`config.mk`:
```
export PLATFORM = asap7
export DESIGN_NAME = nmr_bstrm_sram_loader
export DESIGN_NICKNAME = d
export VERILOG_FILES = /design/src/rtl/nmr_bstrm_sram_loader.sv
export SDC_FILE = /design/constraint.sdc
export NUM_CORES = 1
export LEC_CHECK = 0
export BUFFER_PORTS_ARGS = -buffer_cell BUFx2_ASAP7_75t_R
export CORE_MARGIN = 1.2
export CORE_UTILIZATION = 40
export CORNER = BC
export CTS_CLUSTER_SIZE = 25
export DETAILED_ROUTE_END_ITERATION = 10
export PLACE_DENSITY = 0.68
export SYNTH_ARGS = -nofsm -noshare
export SYNTH_HDL_FRONTEND = slang
export SYNTH_SLANG_ARGS = --single-unit
```
`constraint.sdc`:
```
# times in ps, capacitances in fF
create_clock -name CLK -period 810 [get_ports CLK]
set_input_delay 121.5 -clock CLK [delete_from_list [all_inputs] [get_ports CLK]]
set_output_delay 121.5 -clock CLK [all_outputs]
set_load 1 [all_outputs]
```
`src/rtl/nmr_bstrm_sram_loader.sv`:
```
// nmr_bstrm_sram_loader
// ---------------------------------------------------------------------------
// Writer side of the NMR bitstream command SRAM. Host words arrive over a
// valid/ready stream and are packed four at a time into one 128-bit command
// word. Each command word is written to consecutive SRAM addresses starting
// at LOAD_BASE, where the bitstream sequencer later reads it.
//
// Packing, in arrival order within a group of four host words:
//   w0 -> [31:0]   control (flags [15:0], loop count [31:16])
//   w1 -> [63:32]  post-pulse delay
//   w2 -> [95:64]  pulse width
//   w3 -> [127:96] initial delay
//
// Ports:
//   CLK, RST                  clock, synchronous active-high reset
//   LOAD_START                one-cycle pulse, begins a session when idle
//   LOAD_BASE, LOAD_NWORDS    first address / command word count, sampled on LOAD_START
//   DIN, DIN_VALID, DIN_READY host word stream
//   LOAD_BUSY, LOAD_DONE      session in progress / one-cycle end pulse
//   ERR_OVF                   sticky, requested range runs past the top of the RAM
//   ERR_VERIFY                sticky, readback mismatch (verify build only, else 0)
//   SRAM_*                    command RAM write port (plus read data for verify)
//
// Build option:
//   NMR_BSTRM_LOADER_VERIFY_EN  when defined, each written word is read back
//                               after SRAM_RD_LAT cycles and compared.
//
// The internal `state` register is the FSM state for bound checkers.
// ---------------------------------------------------------------------------
module nmr_bstrm_sram_loader #(
    parameter int SRAM_ADDR_WIDTH   = 8,
    parameter int SRAM_DAT_WIDTH    = 128,
    parameter int SRAM_BYTEEN_WIDTH = 16,
    parameter int DIN_WIDTH         = 32,
    parameter int SRAM_RD_LAT       = 2
) (
    input  logic                         CLK,
    input  logic                         RST,
    input  logic                         LOAD_START,
    input  logic [SRAM_ADDR_WIDTH-1:0]   LOAD_BASE,
    input  logic [SRAM_ADDR_WIDTH:0]     LOAD_NWORDS,
    input  logic [DIN_WIDTH-1:0]         DIN,
    input  logic                         DIN_VALID,
    output logic                         DIN_READY,
    output logic                         LOAD_BUSY,
    output logic                         LOAD_DONE,
    output logic                         ERR_OVF,
    output logic                         ERR_VERIFY,
    output logic [SRAM_ADDR_WIDTH-1:0]   SRAM_ADDR,
    output logic                         SRAM_CS,
    output logic                         SRAM_CLKEN,
    output logic                         SRAM_WR,
    output logic [SRAM_DAT_WIDTH-1:0]    SRAM_WR_DAT,
    input  logic [SRAM_DAT_WIDTH-1:0]    SRAM_RD_DAT,
    output logic [SRAM_BYTEEN_WIDTH-1:0] SRAM_BYTEEN
);

    typedef enum logic [2:0] {
        S_IDLE    = 3'd0,
        S_COLLECT = 3'd1,
        S_WRITE   = 3'd2,
        S_DONE    = 3'd3
`ifdef NMR_BSTRM_LOADER_VERIFY_EN
        ,
        S_VERIFY  = 3'd4,
        S_VWAIT   = 3'd5
`endif
    } state_t;

    // One past the highest RAM address; a session may end exactly here.
    localparam logic [SRAM_ADDR_WIDTH+1:0] ADDR_SPAN = {2'b01, {SRAM_ADDR_WIDTH{1'b0}}};

    state_t                     state;
    logic [SRAM_ADDR_WIDTH-1:0] cur_addr;
    logic [SRAM_ADDR_WIDTH:0]   nwords;
    logic [SRAM_ADDR_WIDTH:0]   written;
    logic [1:0]                 idx;
    logic [DIN_WIDTH-1:0]       slot [0:2];

    // Range check on the raw request: base + count may equal the span, never exceed it.
    logic [SRAM_ADDR_WIDTH+1:0] end_addr;
    logic                       start_ovf;
    assign end_addr  = {2'b00, LOAD_BASE} + {1'b0, LOAD_NWORDS};
    assign start_ovf = (end_addr > ADDR_SPAN);

`ifdef NMR_BSTRM_LOADER_VERIFY_EN
    localparam int VCW = (SRAM_RD_LAT > 1) ? $clog2(SRAM_RD_LAT) : 1;
    logic [VCW-1:0] vcnt;
`else
    localparam int unused_rd_lat = SRAM_RD_LAT;
    logic unused_rd;
    assign unused_rd  = ^SRAM_RD_DAT;
    assign ERR_VERIFY = 1'b0;
`endif

    // Handshake: a host word transfers on a rising edge where DIN_VALID and
    // DIN_READY are both 1. DIN_READY is a registered flag that is high
    // exactly while the FSM is in COLLECT; DIN is ignored at all other times.
    //
    // All outputs are registered on the edge that enters the state they
    // belong to. LOAD_DONE is raised on the edge that leaves the final
    // state of a session, so it is seen in the first IDLE cycle.
    always_ff @(posedge CLK) begin
        if (RST) begin
            state       <= S_IDLE;
            cur_addr    <= '0;
            nwords      <= '0;
            written     <= '0;
            idx         <= '0;
            slot[0]     <= '0;
            slot[1]     <= '0;
            slot[2]     <= '0;
            DIN_READY   <= 1'b0;
            LOAD_BUSY   <= 1'b0;
            LOAD_DONE   <= 1'b0;
            ERR_OVF     <= 1'b0;
            SRAM_ADDR   <= '0;
            SRAM_CS     <= 1'b0;
            SRAM_CLKEN  <= 1'b0;
            SRAM_WR     <= 1'b0;
            SRAM_WR_DAT <= '0;
            SRAM_BYTEEN <= '0;
`ifdef NMR_BSTRM_LOADER_VERIFY_EN
            ERR_VERIFY  <= 1'b0;
            vcnt        <= '0;
`endif
        end else begin
            LOAD_DONE <= 1'b0;
            case (state)
                S_IDLE: begin
                    if (LOAD_START) begin
                        cur_addr  <= LOAD_BASE;
                        nwords    <= LOAD_NWORDS;
                        written   <= '0;
                        idx       <= '0;
                        LOAD_BUSY <= 1'b1;
                        ERR_OVF   <= start_ovf;
`ifdef NMR_BSTRM_LOADER_VERIFY_EN
                        ERR_VERIFY <= 1'b0;
`endif
                        // An out-of-range request writes nothing at all.
                        if (start_ovf || (LOAD_NWORDS == '0)) begin
                            state <= S_DONE;
                        end else begin
                            state     <= S_COLLECT;
                            DIN_READY <= 1'b1;
                        end
                    end
                end

                S_COLLECT: begin
                    if (DIN_VALID) begin
                        if (idx == 2'd3) begin
                            // Fourth word goes straight onto the write bus.
                            state       <= S_WRITE;
                            DIN_READY   <= 1'b0;
                            SRAM_CS     <= 1'b1;
                            SRAM_CLKEN  <= 1'b1;
                            SRAM_WR     <= 1'b1;
                            SRAM_BYTEEN <= '1;
                            SRAM_ADDR   <= cur_addr;
                            SRAM_WR_DAT <= {DIN, slot[2], slot[1], slot[0]};
                        end else begin
                            slot[idx] <= DIN;
                            idx       <= idx + 2'd1;
                        end
                    end
                end

                S_WRITE: begin
                    SRAM_WR     <= 1'b0;
                    SRAM_BYTEEN <= '0;
                    cur_addr    <= cur_addr + 1'b1;
                    written     <= written + 1'b1;
                    idx         <= '0;
`ifdef NMR_BSTRM_LOADER_VERIFY_EN
                    // CS/CLKEN stay high: next cycle is the readback strobe
                    // at the same SRAM_ADDR.
                    state <= S_VERIFY;
`else
                    SRAM_CS    <= 1'b0;
                    SRAM_CLKEN <= 1'b0;
                    if ((written + 1'b1) == nwords) begin
                        state     <= S_IDLE;
                        LOAD_BUSY <= 1'b0;
                        LOAD_DONE <= 1'b1;
                    end else begin
                        state     <= S_COLLECT;
                        DIN_READY <= 1'b1;
                    end
`endif
                end

`ifdef NMR_BSTRM_LOADER_VERIFY_EN
                S_VERIFY: begin
                    SRAM_CS    <= 1'b0;
                    SRAM_CLKEN <= 1'b0;
                    vcnt       <= '0;
                    state      <= S_VWAIT;
                end

                // Read data is valid SRAM_RD_LAT cycles after the strobe cycle.
                S_VWAIT: begin
                    if (vcnt == VCW'(SRAM_RD_LAT - 1)) begin
                        if (SRAM_RD_DAT != SRAM_WR_DAT) begin
                            ERR_VERIFY <= 1'b1;
                        end
                        if (written == nwords) begin
                            state     <= S_IDLE;
                            LOAD_BUSY <= 1'b0;
                            LOAD_DONE <= 1'b1;
                        end else begin
                            state     <= S_COLLECT;
                            DIN_READY <= 1'b1;
                        end
                    end else begin
                        vcnt <= vcnt + 1'b1;
                    end
                end
`endif

                S_DONE: begin
                    state     <= S_IDLE;
                    LOAD_BUSY <= 1'b0;
                    LOAD_DONE <= 1'b1;
                end

                default: begin
                    state <= S_IDLE;
                end
            endcase
        end
    end

endmodule

```
=== Word-level counts from Yosys, hierarchy flattened ===
Memories as Yosys holds them, arrays and structs flattened. A register that Yosys moved wholly into a read port is not among the register bits.
Cells that the tools add are included.

* Bits in registers: 188
* Memory bits (writable): 96
* Input bits: 181
* Output and inout bits: 160
* Word-level logic and storage cells: 88
* Memories kept: 1

* $add $sub $neg: 4
* $lt $le $gt $ge: 1
* Equality and inequality tests: 12
* Mux-type cells: 41
* Reduce and logical (&&, ||, !) cells: 16

{| class="wikitable"
|+ Memory list
! memory !! depth !! bits a word !! read ports !! clocked after Yosys merged registers in !! wr ports !! line !! text
|-
| slot || 3 || 32 || 3 || 3 || 3 || 78 || <nowiki>logic [DIN_WIDTH-1:0] slot [0:2];</nowiki>
|}

{| class="wikitable"
|+ Operators by type and width
! operator !! number
|-
| 16-bit two-way mux || 2
|-
| 32-bit two-way mux || 1
|-
| 16-bit one-hot mux with 2 select lines || 1
|-
| 32-bit OR reduction || 1
|-
| 1-bit two-way mux || 19
|-
| 9-bit one-hot mux with 2 select lines || 1
|-
| 8-bit one-hot mux with 2 select lines || 1
|-
| 2-bit != test, second input constant || 7
|-
| 3-bit AND reduction || 4
|-
| 8-bit by 9-bit adder with 10-bit output || 1
|-
| 10-bit by 9-bit > comparator with 1-bit output, second input constant || 1
|-
| 2-bit two-way mux || 5
|-
| 9-bit by 1-bit adder with 9-bit output, second input constant || 1
|-
| 9-bit equality test || 1
|-
| 9-bit logical NOT || 1
|-
| 3-bit two-way mux || 3
|-
| 9-bit two-way mux || 1
|-
| 3-bit one-hot mux with 3 select lines || 1
|-
| 8-bit by 1-bit adder with 8-bit output, second input constant || 1
|-
| 8-bit two-way mux || 1
|-
| 3-bit by 2-bit equality test with 1-bit output, second input constant || 2
|-
| 1-bit one-hot mux with 3 select lines || 2
|-
| 2-bit one-hot mux with 3 select lines || 1
|-
| 6-bit AND reduction || 1
|-
| other kinds (10) || 14
|}

=== Depth between registers and ports, before layout ===
Gate-level depths: netlist of run 1.

* Depth in word-level cells: 8
* Mapped depth: 14
* Depth with buffers taken out: 13

=== Worst setup path after synthesis of run 1 ===
No wires, ideal clock.

* Path type: in2reg
* Start point: in LOAD_BASE[1]
* End point: reg DIN_READY
* Library setup time: 15.0 ps
* Arrival: 399.0 ps
* Required time: 795.0 ps
* Path slack: 395.9 ps
* Cell stages on the path: 14
* Buffers on the path: 1
* Cells stage by stage: BUFx2 > AO22x1 > AO22x1 > AO21x1 > AO32x1 > MAJx2 > AOI21x1 > FAx1 > AOI21x1 > OAI21x1 > AOI221x1 > AND4x1 > AND4x1 > OA221x2

* Cells in the longest elaborated chain, start to end: 5

{| class="wikitable"
|+ Ends and longest elaborated chain
! element !! line !! text
|-
| start: declaration || 40 || <nowiki>input logic [SRAM_ADDR_WIDTH-1:0] LOAD_BASE,</nowiki>
|-
| 8-bit by 9-bit adder with 10-bit output || 83 || <nowiki>assign end_addr = {2'b00, LOAD_BASE} + {1'b0, LOAD_NWORDS};</nowiki>
|-
| 10-bit by 9-bit > comparator with 1-bit output || 84 || <nowiki>assign start_ovf = (end_addr > ADDR_SPAN);</nowiki>
|-
| 1-bit logical OR || 142 || <nowiki>if (start_ovf || (LOAD_NWORDS == '0)) begin</nowiki>
|-
| 2-bit != test (no source line) || -- ||
|-
| 6-bit AND reduction (no source line) || -- ||
|-
| end signal: assignment || 113 || <nowiki>DIN_READY <= 1'b0;</nowiki>
|-
| end signal: assignment || 146 || <nowiki>DIN_READY <= 1'b1;</nowiki>
|-
| end signal: assignment || 156 || <nowiki>DIN_READY <= 1'b0;</nowiki>
|-
| end: declaration || 44 || <nowiki>output logic DIN_READY,</nowiki>
|}

Every way passes these cells.
A chain may end at the register's enable or synchronous reset.

=== Final worst setup path of run 1 ===
* Start point: reg state[0]
* End point: reg SRAM_WR_DAT[101]

* Cells in the longest elaborated chain, start to end: 2

{| class="wikitable"
|+ Ends and longest elaborated chain
! element !! line !! text
|-
| start: declaration || 73 || <nowiki>state_t state;</nowiki>
|-
| start signal: assignment || 105 || <nowiki>state <= S_IDLE;</nowiki>
|-
| start signal: assignment || 143 || <nowiki>state <= S_DONE;</nowiki>
|-
| start signal: assignment || 145 || <nowiki>state <= S_COLLECT;</nowiki>
|-
| 3-bit by 1-bit equality test with 1-bit output || 129 || <nowiki>case (state)</nowiki>
|-
| 3-bit AND reduction (no source line) || -- ||
|-
| end signal: assignment || 162 || <nowiki>SRAM_WR_DAT <= {DIN, slot[2], slot[1], slot[0]};</nowiki>
|-
| end: declaration || 53 || <nowiki>output logic [SRAM_DAT_WIDTH-1:0] SRAM_WR_DAT,</nowiki>
|}

Every way passes these cells.

==> results of run 1 <==
==> routing by layer <==
metal / up-vias / wire, um / track usage [%]
M5: 0 / 155 / 2.81
M7: - / 0 / 0
M6: 0 / 0 / 0
M1: 4392 / - / -
M4: 147 / 351 / 3.31
M3: 560 / 1480 / 13.9
M2: 6037 / 1520 / 19.3
==> final timing paths <==
check / start / endpoint / slack [ps] / cells after the start
worst max register to register: state[0] / SRAM_WR_DAT[101] / 406 / 4
worst min register to register: ERR_OVF / ERR_OVF / 47 / 2
worst max-delay path: state[0] / SRAM_WR_DAT[101] / 406 / 4
worst min-delay path: ERR_OVF / ERR_OVF / 47 / 2
==> stage by stage <==
step / utilization, % / cell area (um^2) / hold slack (ps) / setup WS (ps)
2_1_floorplan: - / 167 / 46.2 / 396
3_3_place_gp: 43.4 / 179 / 46.5 / 383
3_5_place_dp: 43.4 / 179 / 46.8 / 381
4_1_cts: 45.5 / 187 / 47.2 / 448
5_1_grt: 45.5 / 187 / 48.5 / 423
6_report: 45.5 / 187 / 47.0 / 406
==> power groups by stage <==
stage	Clock [mW]	Combinational, mW	Sequential (mW)
after floorplan	0	0.0765	0.545
after global placement	0	0.0891	0.548
after detailed placement	0	0.0898	0.548
after CTS	0.446	0.0901	0.533
after global routing	0.464	0.0946	0.534
final	0.440	0.0900	0.533
==> cell type report <==
type                            count  share of cell area (%)
Clock inverter                      2                   0.210
Sequential cell                   267                    41.5
Multi-Input combinational cell    680                    38.8
Inverter                          172                    4.03
Clock buffer                       54                    4.43
Timing Repair Buffer              219                    8.65
Tap cell                          150                    2.33
Tie cell                            1                  0.0233
==> worst min-delay path, delay by kind of cell, from the launching register on <==
kind / cells / cell delay (ps)
flops: 1 / 35
buf+inv: 1 / 8
compound gates: 1 / 16
==> Yosys cell counts, types with 4 or more instances <==
cell,count
DFFHQNx1,267
OA21x2,112
AND4x1,4
AO21x1,19
NAND2x1,125
AO221x1,7
INVx1,171
BUFx3,8
XOR2x2,6
AO22x1,8
OAI21x1,103
AOI21x1,10
BUFx2,102
OR3x1,23
AND3x1,4
AND2x2,11
NOR2x1,14
OR4x1,8
OA211x2,151
XNOR2x2,12
AO32x1,5
OR2x2,42
==> kinds of logic after synthesis <==
family | after synthesis | synth area share [%]
compound gates | 425 | 29.0
xor+xnor | 18 | 1.73
fa+ha+maj | 2 | 0.201
buf+inv | 288 | 9.86
flops | 267 | 46.6
other cells | 1 | 0.0262
simple gates | 235 | 12.5
==> flip-flops by register name, indices dropped and copies added, names as in the netlist <==
| register | cells |
|---|---|
| idx | 2 |
| slot | 96 |
| DIN_READY | 1 |
| SRAM_BYTEEN | 1 |
| cur_addr | 8 |
| ERR_OVF | 1 |
| SRAM_ADDR | 8 |
| LOAD_BUSY | 1 |
| written | 9 |
| SRAM_WR_DAT | 128 |
| LOAD_DONE | 1 |
| state | 2 |
| nwords | 9 |
==> flow_summary.json, run 1 <==
{
  "grt_max_degree": 121,
  "area_growth_pct": 12.2,
  "synth.avg_cell_area_um2": 0.135,
  "htree_levels": 2,
  "critPathKind": "reg -> reg",
  "worst_slew_pin_slew_ps": 307,
  "yosys_register_bits": 267,
  "start_kind": "flop",
  "synth_top_cell_by_area": "DFFHQNx1",
  "worstPathCellList": "INVx1, AND4x2, BUFx6f, OA211x2",
  "status": "completed",
  "cts_made_buffers": 34,
  "place.gp.congestion": 0.557,
  "cts_buffer_depth": 3,
  "worst-path-max-fanout": 120,
  "period_minus_slack_ps": 404,
  "maxCapViolCount": 0,
  "die_w_um": 22.8,
  "fp.dieArea_um2": 521,
  "drc": 0,
  "leakage_nw": 129,
  "fin_skew_ps": 5.10,
  "internal-power_uw": 818,
  "cts_resized": 0,
  "powerDensity_nw_per_um2": 5670,
  "ys_seq_area_share_pct": 46.6,
  "relSlewSlack_pct": 4.13,
  "switching_share_pct": 23.1,
  "pwr-share-clk_pct": 41.4,
  "worstPathBufferInverterCount": 2,
  "fin_crit_sh_pct": 49.9,
  "drtIter0Drc": 242,
  "critPathSlowestCell": "AND4x2",
  "layout.cells.non_filler": 1545,
  "slowest_delay_ps": 87,
  "cts.sinks": 267,
  "p_comb_share_pct": 8.5,
  "grt.overflow.total": 0,
  "synth_nets": 1418,
  "grt_use_total_pct": 7.95,
  "nNetsFinal": 1557,
  "firstDrtPassIters": 4,
  "grt_pass1_wl_mm": 5.43,
  "yosysWarnings": 1,
  "drive_above_1_share_pct": 44.4,
  "cp-end-kind": "flop",
  "register_area_um2": 77.9,
  "n_antenna_cell": 0,
  "fmax_mhz": 2470,
  "dp_cells": 1489,
  "yosys.cell_types.count": 38,
  "power_mw": 1.06,
  "hpwlAfterDp_mm": 2.41,
  "synth_ff_type": "DFFHQNx1",
  "cts_setup_buffers": 0,
  "tritoncts": "built",
  "synthCells": 1236,
  "ioPinCount": 341,
  "async_flop_share_pct": 0,
  "viasPerCell": 7.21,
  "rsz0062_at_grt": "no",
  "antenna_left": 0,
  "switchingPower_uw": 245,
  "layout_common_cells": "DFFHQNx1, BUFx2, INVx1",
  "final_common_cell": "DFFHQNx1",
  "fillers": 1992,
  "synth_top_cell_area_share_pct": 46.6,
  "arrival_ps": 464,
  "required_ps": 869,
  "wirelength_mm": 3.51,
  "insertion_delay_ps": 72,
  "core_area_um2": 412,
  "ir_drop_uv": 1850,
  "clkTransAtPathRegs_ps": 12,
  "setup_viol": 0,
  "synthTopCellsByArea": "DFFHQNx1, OA211x2, OAI21x1, OA21x2, NAND2x1",
  "ctsHoldBuffers": 0,
  "p_seq_share_pct": 50.1,
  "cp_top_family": "simple AND/OR/NAND/NOR gates",
  "synth_area_um2": 167,
  "vias": 11100,
  "first_global_vias": 10200,
  "clock-root-buffer": "BUFx4",
  "tns_ps": 0,
  "drv_slew": 0,
  "start_util_pct": 40.5,
  "multi_input_area_um2": 72.7,
  "hp-class": "reg -> reg",
  "hold_violations": 0,
  "wire_per_inst_um": 2.27,
  "die_h_um": 22.8,
  "rows": 75,
  "io_buffer_count": 211
}
Power figures use the tool's default switching activity.
==> inputs of run 2 (changes only) <==
--- a/config.mk
+++ b/config.mk
@@ -11,7 +11,7 @@
 export CORNER = BC
 export CTS_CLUSTER_SIZE = 25
 export DETAILED_ROUTE_END_ITERATION = 10
-export PLACE_DENSITY = 0.68
+export PLACE_DENSITY = 0.71
 export SYNTH_ARGS = -nofsm -noshare
 export SYNTH_HDL_FRONTEND = slang
 export SYNTH_SLANG_ARGS = --single-unit
==> constraint.sdc (replaced) <==
# times in ps, capacitances in fF
create_clock -name CLK -period 359 [get_ports CLK]
set_input_delay 53.85 -clock CLK [delete_from_list [all_inputs] [get_ports CLK]]
set_output_delay 53.85 -clock CLK [all_outputs]
set_load 1 [all_outputs]
==> run 2 against run 1 <==
- clock skew increased by 0.90 ps
- global-route usage increased by 0.15 points
- core utilization increased by 1.0 points
- first-iteration DRC count increased by 32%
- highest routed layer unchanged
- worst setup slack got worse by 320 ps
- clock power increased by 110%
- combinational power increased by 150%
==> flow_summary.json, run 2 (synthesis gave the netlist of run 1 again) <==
{
  "grt_use_total_pct": 8.10,
  "final_common_cell": "DFFHQNx1",
  "leakage_nw": 132,
  "nNetsFinal": 1617,
  "wire_per_inst_um": 2.24,
  "grt_max_degree": 55,
  "clock-root-buffer": "BUFx4",
  "critPathSlowestCell": "FAx1",
  "grt.overflow.total": 0,
  "drtIter0Drc": 320,
  "cts_resized": 0,
  "fin_hold_ws_ps": 4.75,
  "cp_top_family": "compound AO/OA/AOI/OAI gates",
  "drt-m2-wl_mm": 1.51,
  "wirelength_mm": 3.60,
  "top_register": "SRAM_WR_DAT",
  "cts.sinks": 267,
  "ioPinCount": 341,
  "worst-path-max-fanout": 6,
  "relSlewSlack_pct": 40.7,
  "largest_reg_flops": 128,
  "start_kind": "input port",
  "maxCapViolCount": 0,
  "htree_levels": 1,
  "die_h_um": 22.8,
  "cts_setup_buffers": 0,
  "n_antenna_cell": 0,
  "placed_area_um2": 181,
  "stdcell_area_um2": 192,
  "cts_buffer_depth": 3,
  "fin_ws_ps": 89.2,
  "wl_m4_um": 395,
  "worst_slew_pin_slew_ps": 190,
  "layout_common_cells": "DFFHQNx1, BUFx2, INVx1",
  "drc": 0,
  "arrival_ps": 336,
  "first_global_vias": 10400,
  "die_w_um": 22.8,
  "layout.cells.non_filler": 1608,
  "fin_crit_sh_pct": 75.1,
  "ctsHoldBuffers": 37,
  "fp.dieArea_um2": 521,
  "status": "completed",
  "slowest_delay_ps": 38,
  "post-route-util_pct": 46.5,
  "vias": 11600,
  "clkTransAtPathRegs_ps": 14,
  "critPathKind": "in -> reg",
  "area_growth_pct": 14.8,
  "hp-class": "in -> reg",
  "rows": 75,
  "antenna_left": 0,
  "firstDrtPassIters": 4,
  "power_mw": 2.32,
  "biggestRegsByFlops": "SRAM_WR_DAT: 128 flops, slot: 96 flops",
  "required_ps": 425,
  "powerDensity_nw_per_um2": 12100,
  "drv_slew": 0,
  "setup_viol": 0,
  "viasPerCell": 7.18,
  "io_buffer_count": 211,
  "place.gp.congestion": 0.560,
  "cp-end-kind": "flop",
  "worstPathCellList": "BUFx2, BUFx2, OA21x2, AO22x1, AO21x1, AO32x1, MAJx2, AOI21x1, FAx1, AOI21x1, OAI21x1, AOI221x1, AND4x1, AND4x1, OA221x2",
  "core_area_um2": 412,
  "cts_made_buffers": 31,
  "rsz0062_at_grt": "no",
  "period_minus_slack_ps": 270,
  "pre_cts_ws_ps": 14.7,
  "fmax_mhz": 3710,
  "fin_skew_ps": 6.01,
  "hpwlAfterDp_mm": 2.54,
  "insertion_delay_ps": 78,
  "ir_drop_uv": 3450,
  "dp_cells": 1513,
  "wl_m3_mm": 1.59,
  "hold_violations": 0,
  "tritoncts": "built",
  "drive_above_1_share_pct": 46.8,
  "start_util_pct": 40.5,
  "grt_pass1_wl_mm": 5.59,
  "worstPathBufferInverterCount": 2,
  "tns_ps": 0
}
-- run 2: cell types whose count changed in the layout (fill, tap and decap cells not counted), sizes merged --
cell     delta
BUF        +62
INV         +2
CKINVDC     -1
-- run 2: tightest hold or removal path, cell delays in order --
cell,delay (ps)
BUFx2,10
BUFx2,16
OA21x2,17
-- run 2: final timing paths --
| check | startpoint | to | slack, ps | cells past startpoint |
|---|---|---|---|---|
| setup / recovery | LOAD_NWORDS[2] | DIN_READY | 89 | 15 |
| hold / removal | DIN[6] | slot[0][6] | 5 | 3 |
| setup reg to reg | state[1] | slot[0][0] | 106 | 7 |
| hold reg to reg | ERR_OVF | ERR_OVF | 47 | 2 |
-- run 2: report_power, final --
part / leakage (nW) / switching, mW / internal, mW / total (mW)
logic: 82.4 / 0.115 / 0.107 / 0.222
clock network: 6.16 / 0.407 / 0.495 / 0.902
registers: 43.9 / 0.0292 / 1.17 / 1.20
-- run 2: area by class of cell --
class	instances	area [um^2]
tap	150	4.37
timing repair buffer	282	21.6
inverter	172	7.55
clock buffer	53	7.28
sequential	267	77.9
tie	1	0.0437
fill	2019	221
multi-input combinational	680	72.7
clock inverter	3	0.292
-- run 2: metal layers --
| layer | vias to the layer above | track usage [%] | share of wire [%] |
|---|---|---|---|
| M1 | 4515 | - | - |
| M2 | 6222 | 20.1 | 42 |
| M3 | 676 | 14.7 | 44 |
| M4 | 138 | 2.92 | 11 |
| M5 | 0 | 2.04 | 3.1 |
| M6 | 0 | 0 | 0 |
| M7 | - | 0 | 0 |
==> inputs of run 3 (changes only) <==
==> constraint.sdc (replaced) <==
# times in ps, capacitances in fF
create_clock -name CLK -period 233 [get_ports CLK]
set_input_delay 34.95 -clock CLK [delete_from_list [all_inputs] [get_ports CLK]]
set_output_delay 34.95 -clock CLK [all_outputs]
set_load 1 [all_outputs]
==> run 3 against run 2 <==
- combinational power rose by 81%
- non-clock buffer count up 125
- core utilization increased by 2.6 points
- flip-flop and latch count is the same
- first-iteration DRC count increased by 12%
- via count rose by 4.4%
- hold slack barely moved
- sequential power increased by 53%
- critical path type unchanged
==> flow_summary.json, run 3 (synthesis gave the netlist of run 1 again) <==
{
  "status": "completed",
  "maxCapViolCount": 0,
  "cp-end-kind": "flop",
  "hp-class": "in -> reg",
  "start_util_pct": 40.5,
  "grt_pass1_wl_mm": 5.78,
  "drv_slew": 0,
  "clkTransAtPathRegs_ps": 13,
  "first_global_vias": 11000,
  "switching_share_pct": 23.2,
  "cts.sinks": 267,
  "required_ps": 300,
  "final_common_cell": "BUFx2",
  "antenna_left": 0,
  "wire_per_inst_um": 2.14,
  "tritoncts": "built",
  "power_mw": 3.70,
  "area_growth_pct": 21.3,
  "n_antenna_cell": 0,
  "cts_setup_buffers": 0,
  "clock-root-buffer": "BUFx4",
  "worst_slew_pin_slew_ps": 186,
  "p_seq_share_pct": 49.8,
  "htree_levels": 1,
  "powerDensity_nw_per_um2": 18300,
  "start_kind": "input port",
  "setup.worst_path.start": "LOAD_BASE[1]",
  "viasPerCell": 6.96,
  "drtIter0Drc": 358,
  "r2r-start": "state[1]",
  "critPathSlowestCell": "FAx1",
  "internal-power_mw": 2.84,
  "biggestRegsByFlops": "SRAM_WR_DAT: 128 flops, slot: 96 flops",
  "hold_violations": 0,
  "insertion_delay_ps": 78,
  "period_minus_slack_ps": 230,
  "p_comb_share_pct": 10.8,
  "ir_drop_uv": 4870,
  "wl_m4_um": 433,
  "worstPathCellList": "BUFx2, AO22x2, AO22x2, AO21x1, AO32x1, MAJx2, AOI21x1, FAx1, AOI21x1, OAI21x1, AOI221x1, AND4x1, AND4x1, OA221x2",
  "firstDrtPassIters": 4,
  "fp.dieArea_um2": 521,
  "arrival_ps": 297,
  "ioPinCount": 341,
  "switchingPower_uw": 859,
  "rsz0062_at_grt": "yes",
  "cts_buffer_depth": 3,
  "pre_cts_ws_ps": -78.5,
  "drt-m2-wl_mm": 1.49,
  "setup_viol": 0,
  "drc": 0,
  "layout_common_cells": "BUFx2, DFFHQNx1, INVx1",
  "hp-start": "RST",
  "worst-path-max-fanout": 3,
  "rows": 75,
  "die_h_um": 22.8,
  "slowest_delay_ps": 37,
  "core_area_um2": 412,
  "grt.overflow.total": 0,
  "leakage_nw": 142,
  "io_buffer_count": 211,
  "nNetsFinal": 1742,
  "fin_ws_ps": 2.52,
  "pwr-share-clk_pct": 39.4,
  "relSlewSlack_pct": 42.0,
  "cts_made_buffers": 31,
  "critPathKind": "in -> reg",
  "grt_use_total_pct": 8.30,
  "top_register": "SRAM_WR_DAT",
  "largest_reg_flops": 128,
  "fmax_mhz": 4340,
  "grt_max_degree": 95,
  "drive_above_1_share_pct": 51.1,
  "die_w_um": 22.8,
  "tns_ps": 0,
  "vias": 12100,
  "wl_m3_mm": 1.66,
  "hpwlAfterDp_mm": 2.57,
  "wirelength_mm": 3.70,
  "fin_crit_sh_pct": 98.9,
  "fin_skew_ps": 5.90,
  "place.gp.congestion": 0.559
}
==> run 3: cell count changes in the layout (fill, tap and decap cells not counted), sizes merged <==
cell / previous run / this run
BUF: 335 / 461
INV: 175 / 174
==> run 3: routing by layer <==
| metal | share of wire (%) | track usage, % |
|---|---|---|
| M6 | 0 | 0 |
| M2 | 40 | 20.1 |
| M7 | 0 | 0 |
| M5 | 3.1 | 1.98 |
| M4 | 12 | 2.96 |
| M3 | 45 | 15.6 |
==> run 3: repair_timing <==
item                                    CTS  global route
endpoints found under the setup margin    0             6
endpoints found under the hold margin   141            16
hold buffers                            125             9
gates resized for setup                   0             1
==> run 3: final timing paths <==
check,to,slack [ps],depth (start not counted)
setup reg to reg,slot[0][8],5,8
hold reg to reg,ERR_OVF,47,2
setup / recovery,DIN_READY,3,14
hold / removal,written[4],5,3
==> run 3: metrics by stage <==
step | hold WS, ps | cells | util (%) | instance area, um^2
finish | 4.73 | 1733 | 49.1 | 203
global route | 0.821 | 1733 | 49.1 | 203
CTS | 0.123 | 1724 | 49.0 | 202
detailed placement | 47.3 | 1543 | 44.8 | 185
global placement | 46.5 | 1543 | 44.8 | 185
floorplan | 40.5 | 1236 | - | 167
==> run 3: worst max-delay path, delay by kind of cell <==
family          cells  cell delay [ps]
fa+ha+maj           2               57
buf+inv             1               13
compound gates      9              142
simple gates        2               49
==> run 3: power by group through the flow <==
| stage | clock network [mW] | registers, mW | logic (mW) |
|---|---|---|---|
| final | 1.46 | 1.84 | 0.402 |
| after global routing | 1.53 | 1.84 | 0.420 |
| after CTS | 1.47 | 1.84 | 0.398 |
| after detailed placement | 0 | 1.90 | 0.345 |
| after global placement | 0 | 1.90 | 0.342 |
| after floorplan | 0 | 1.89 | 0.268 |
==> run 3: cell type report <==
type,instances,area (um^2)
clock inverter,2,0.190
timing repair buffer,407,32.0
tie,1,0.0437
clock buffer,54,7.83
multi-input combinational,680,72.7
tap,150,4.37
sequential,267,77.9
fill,1980,210
inverter,172,7.55
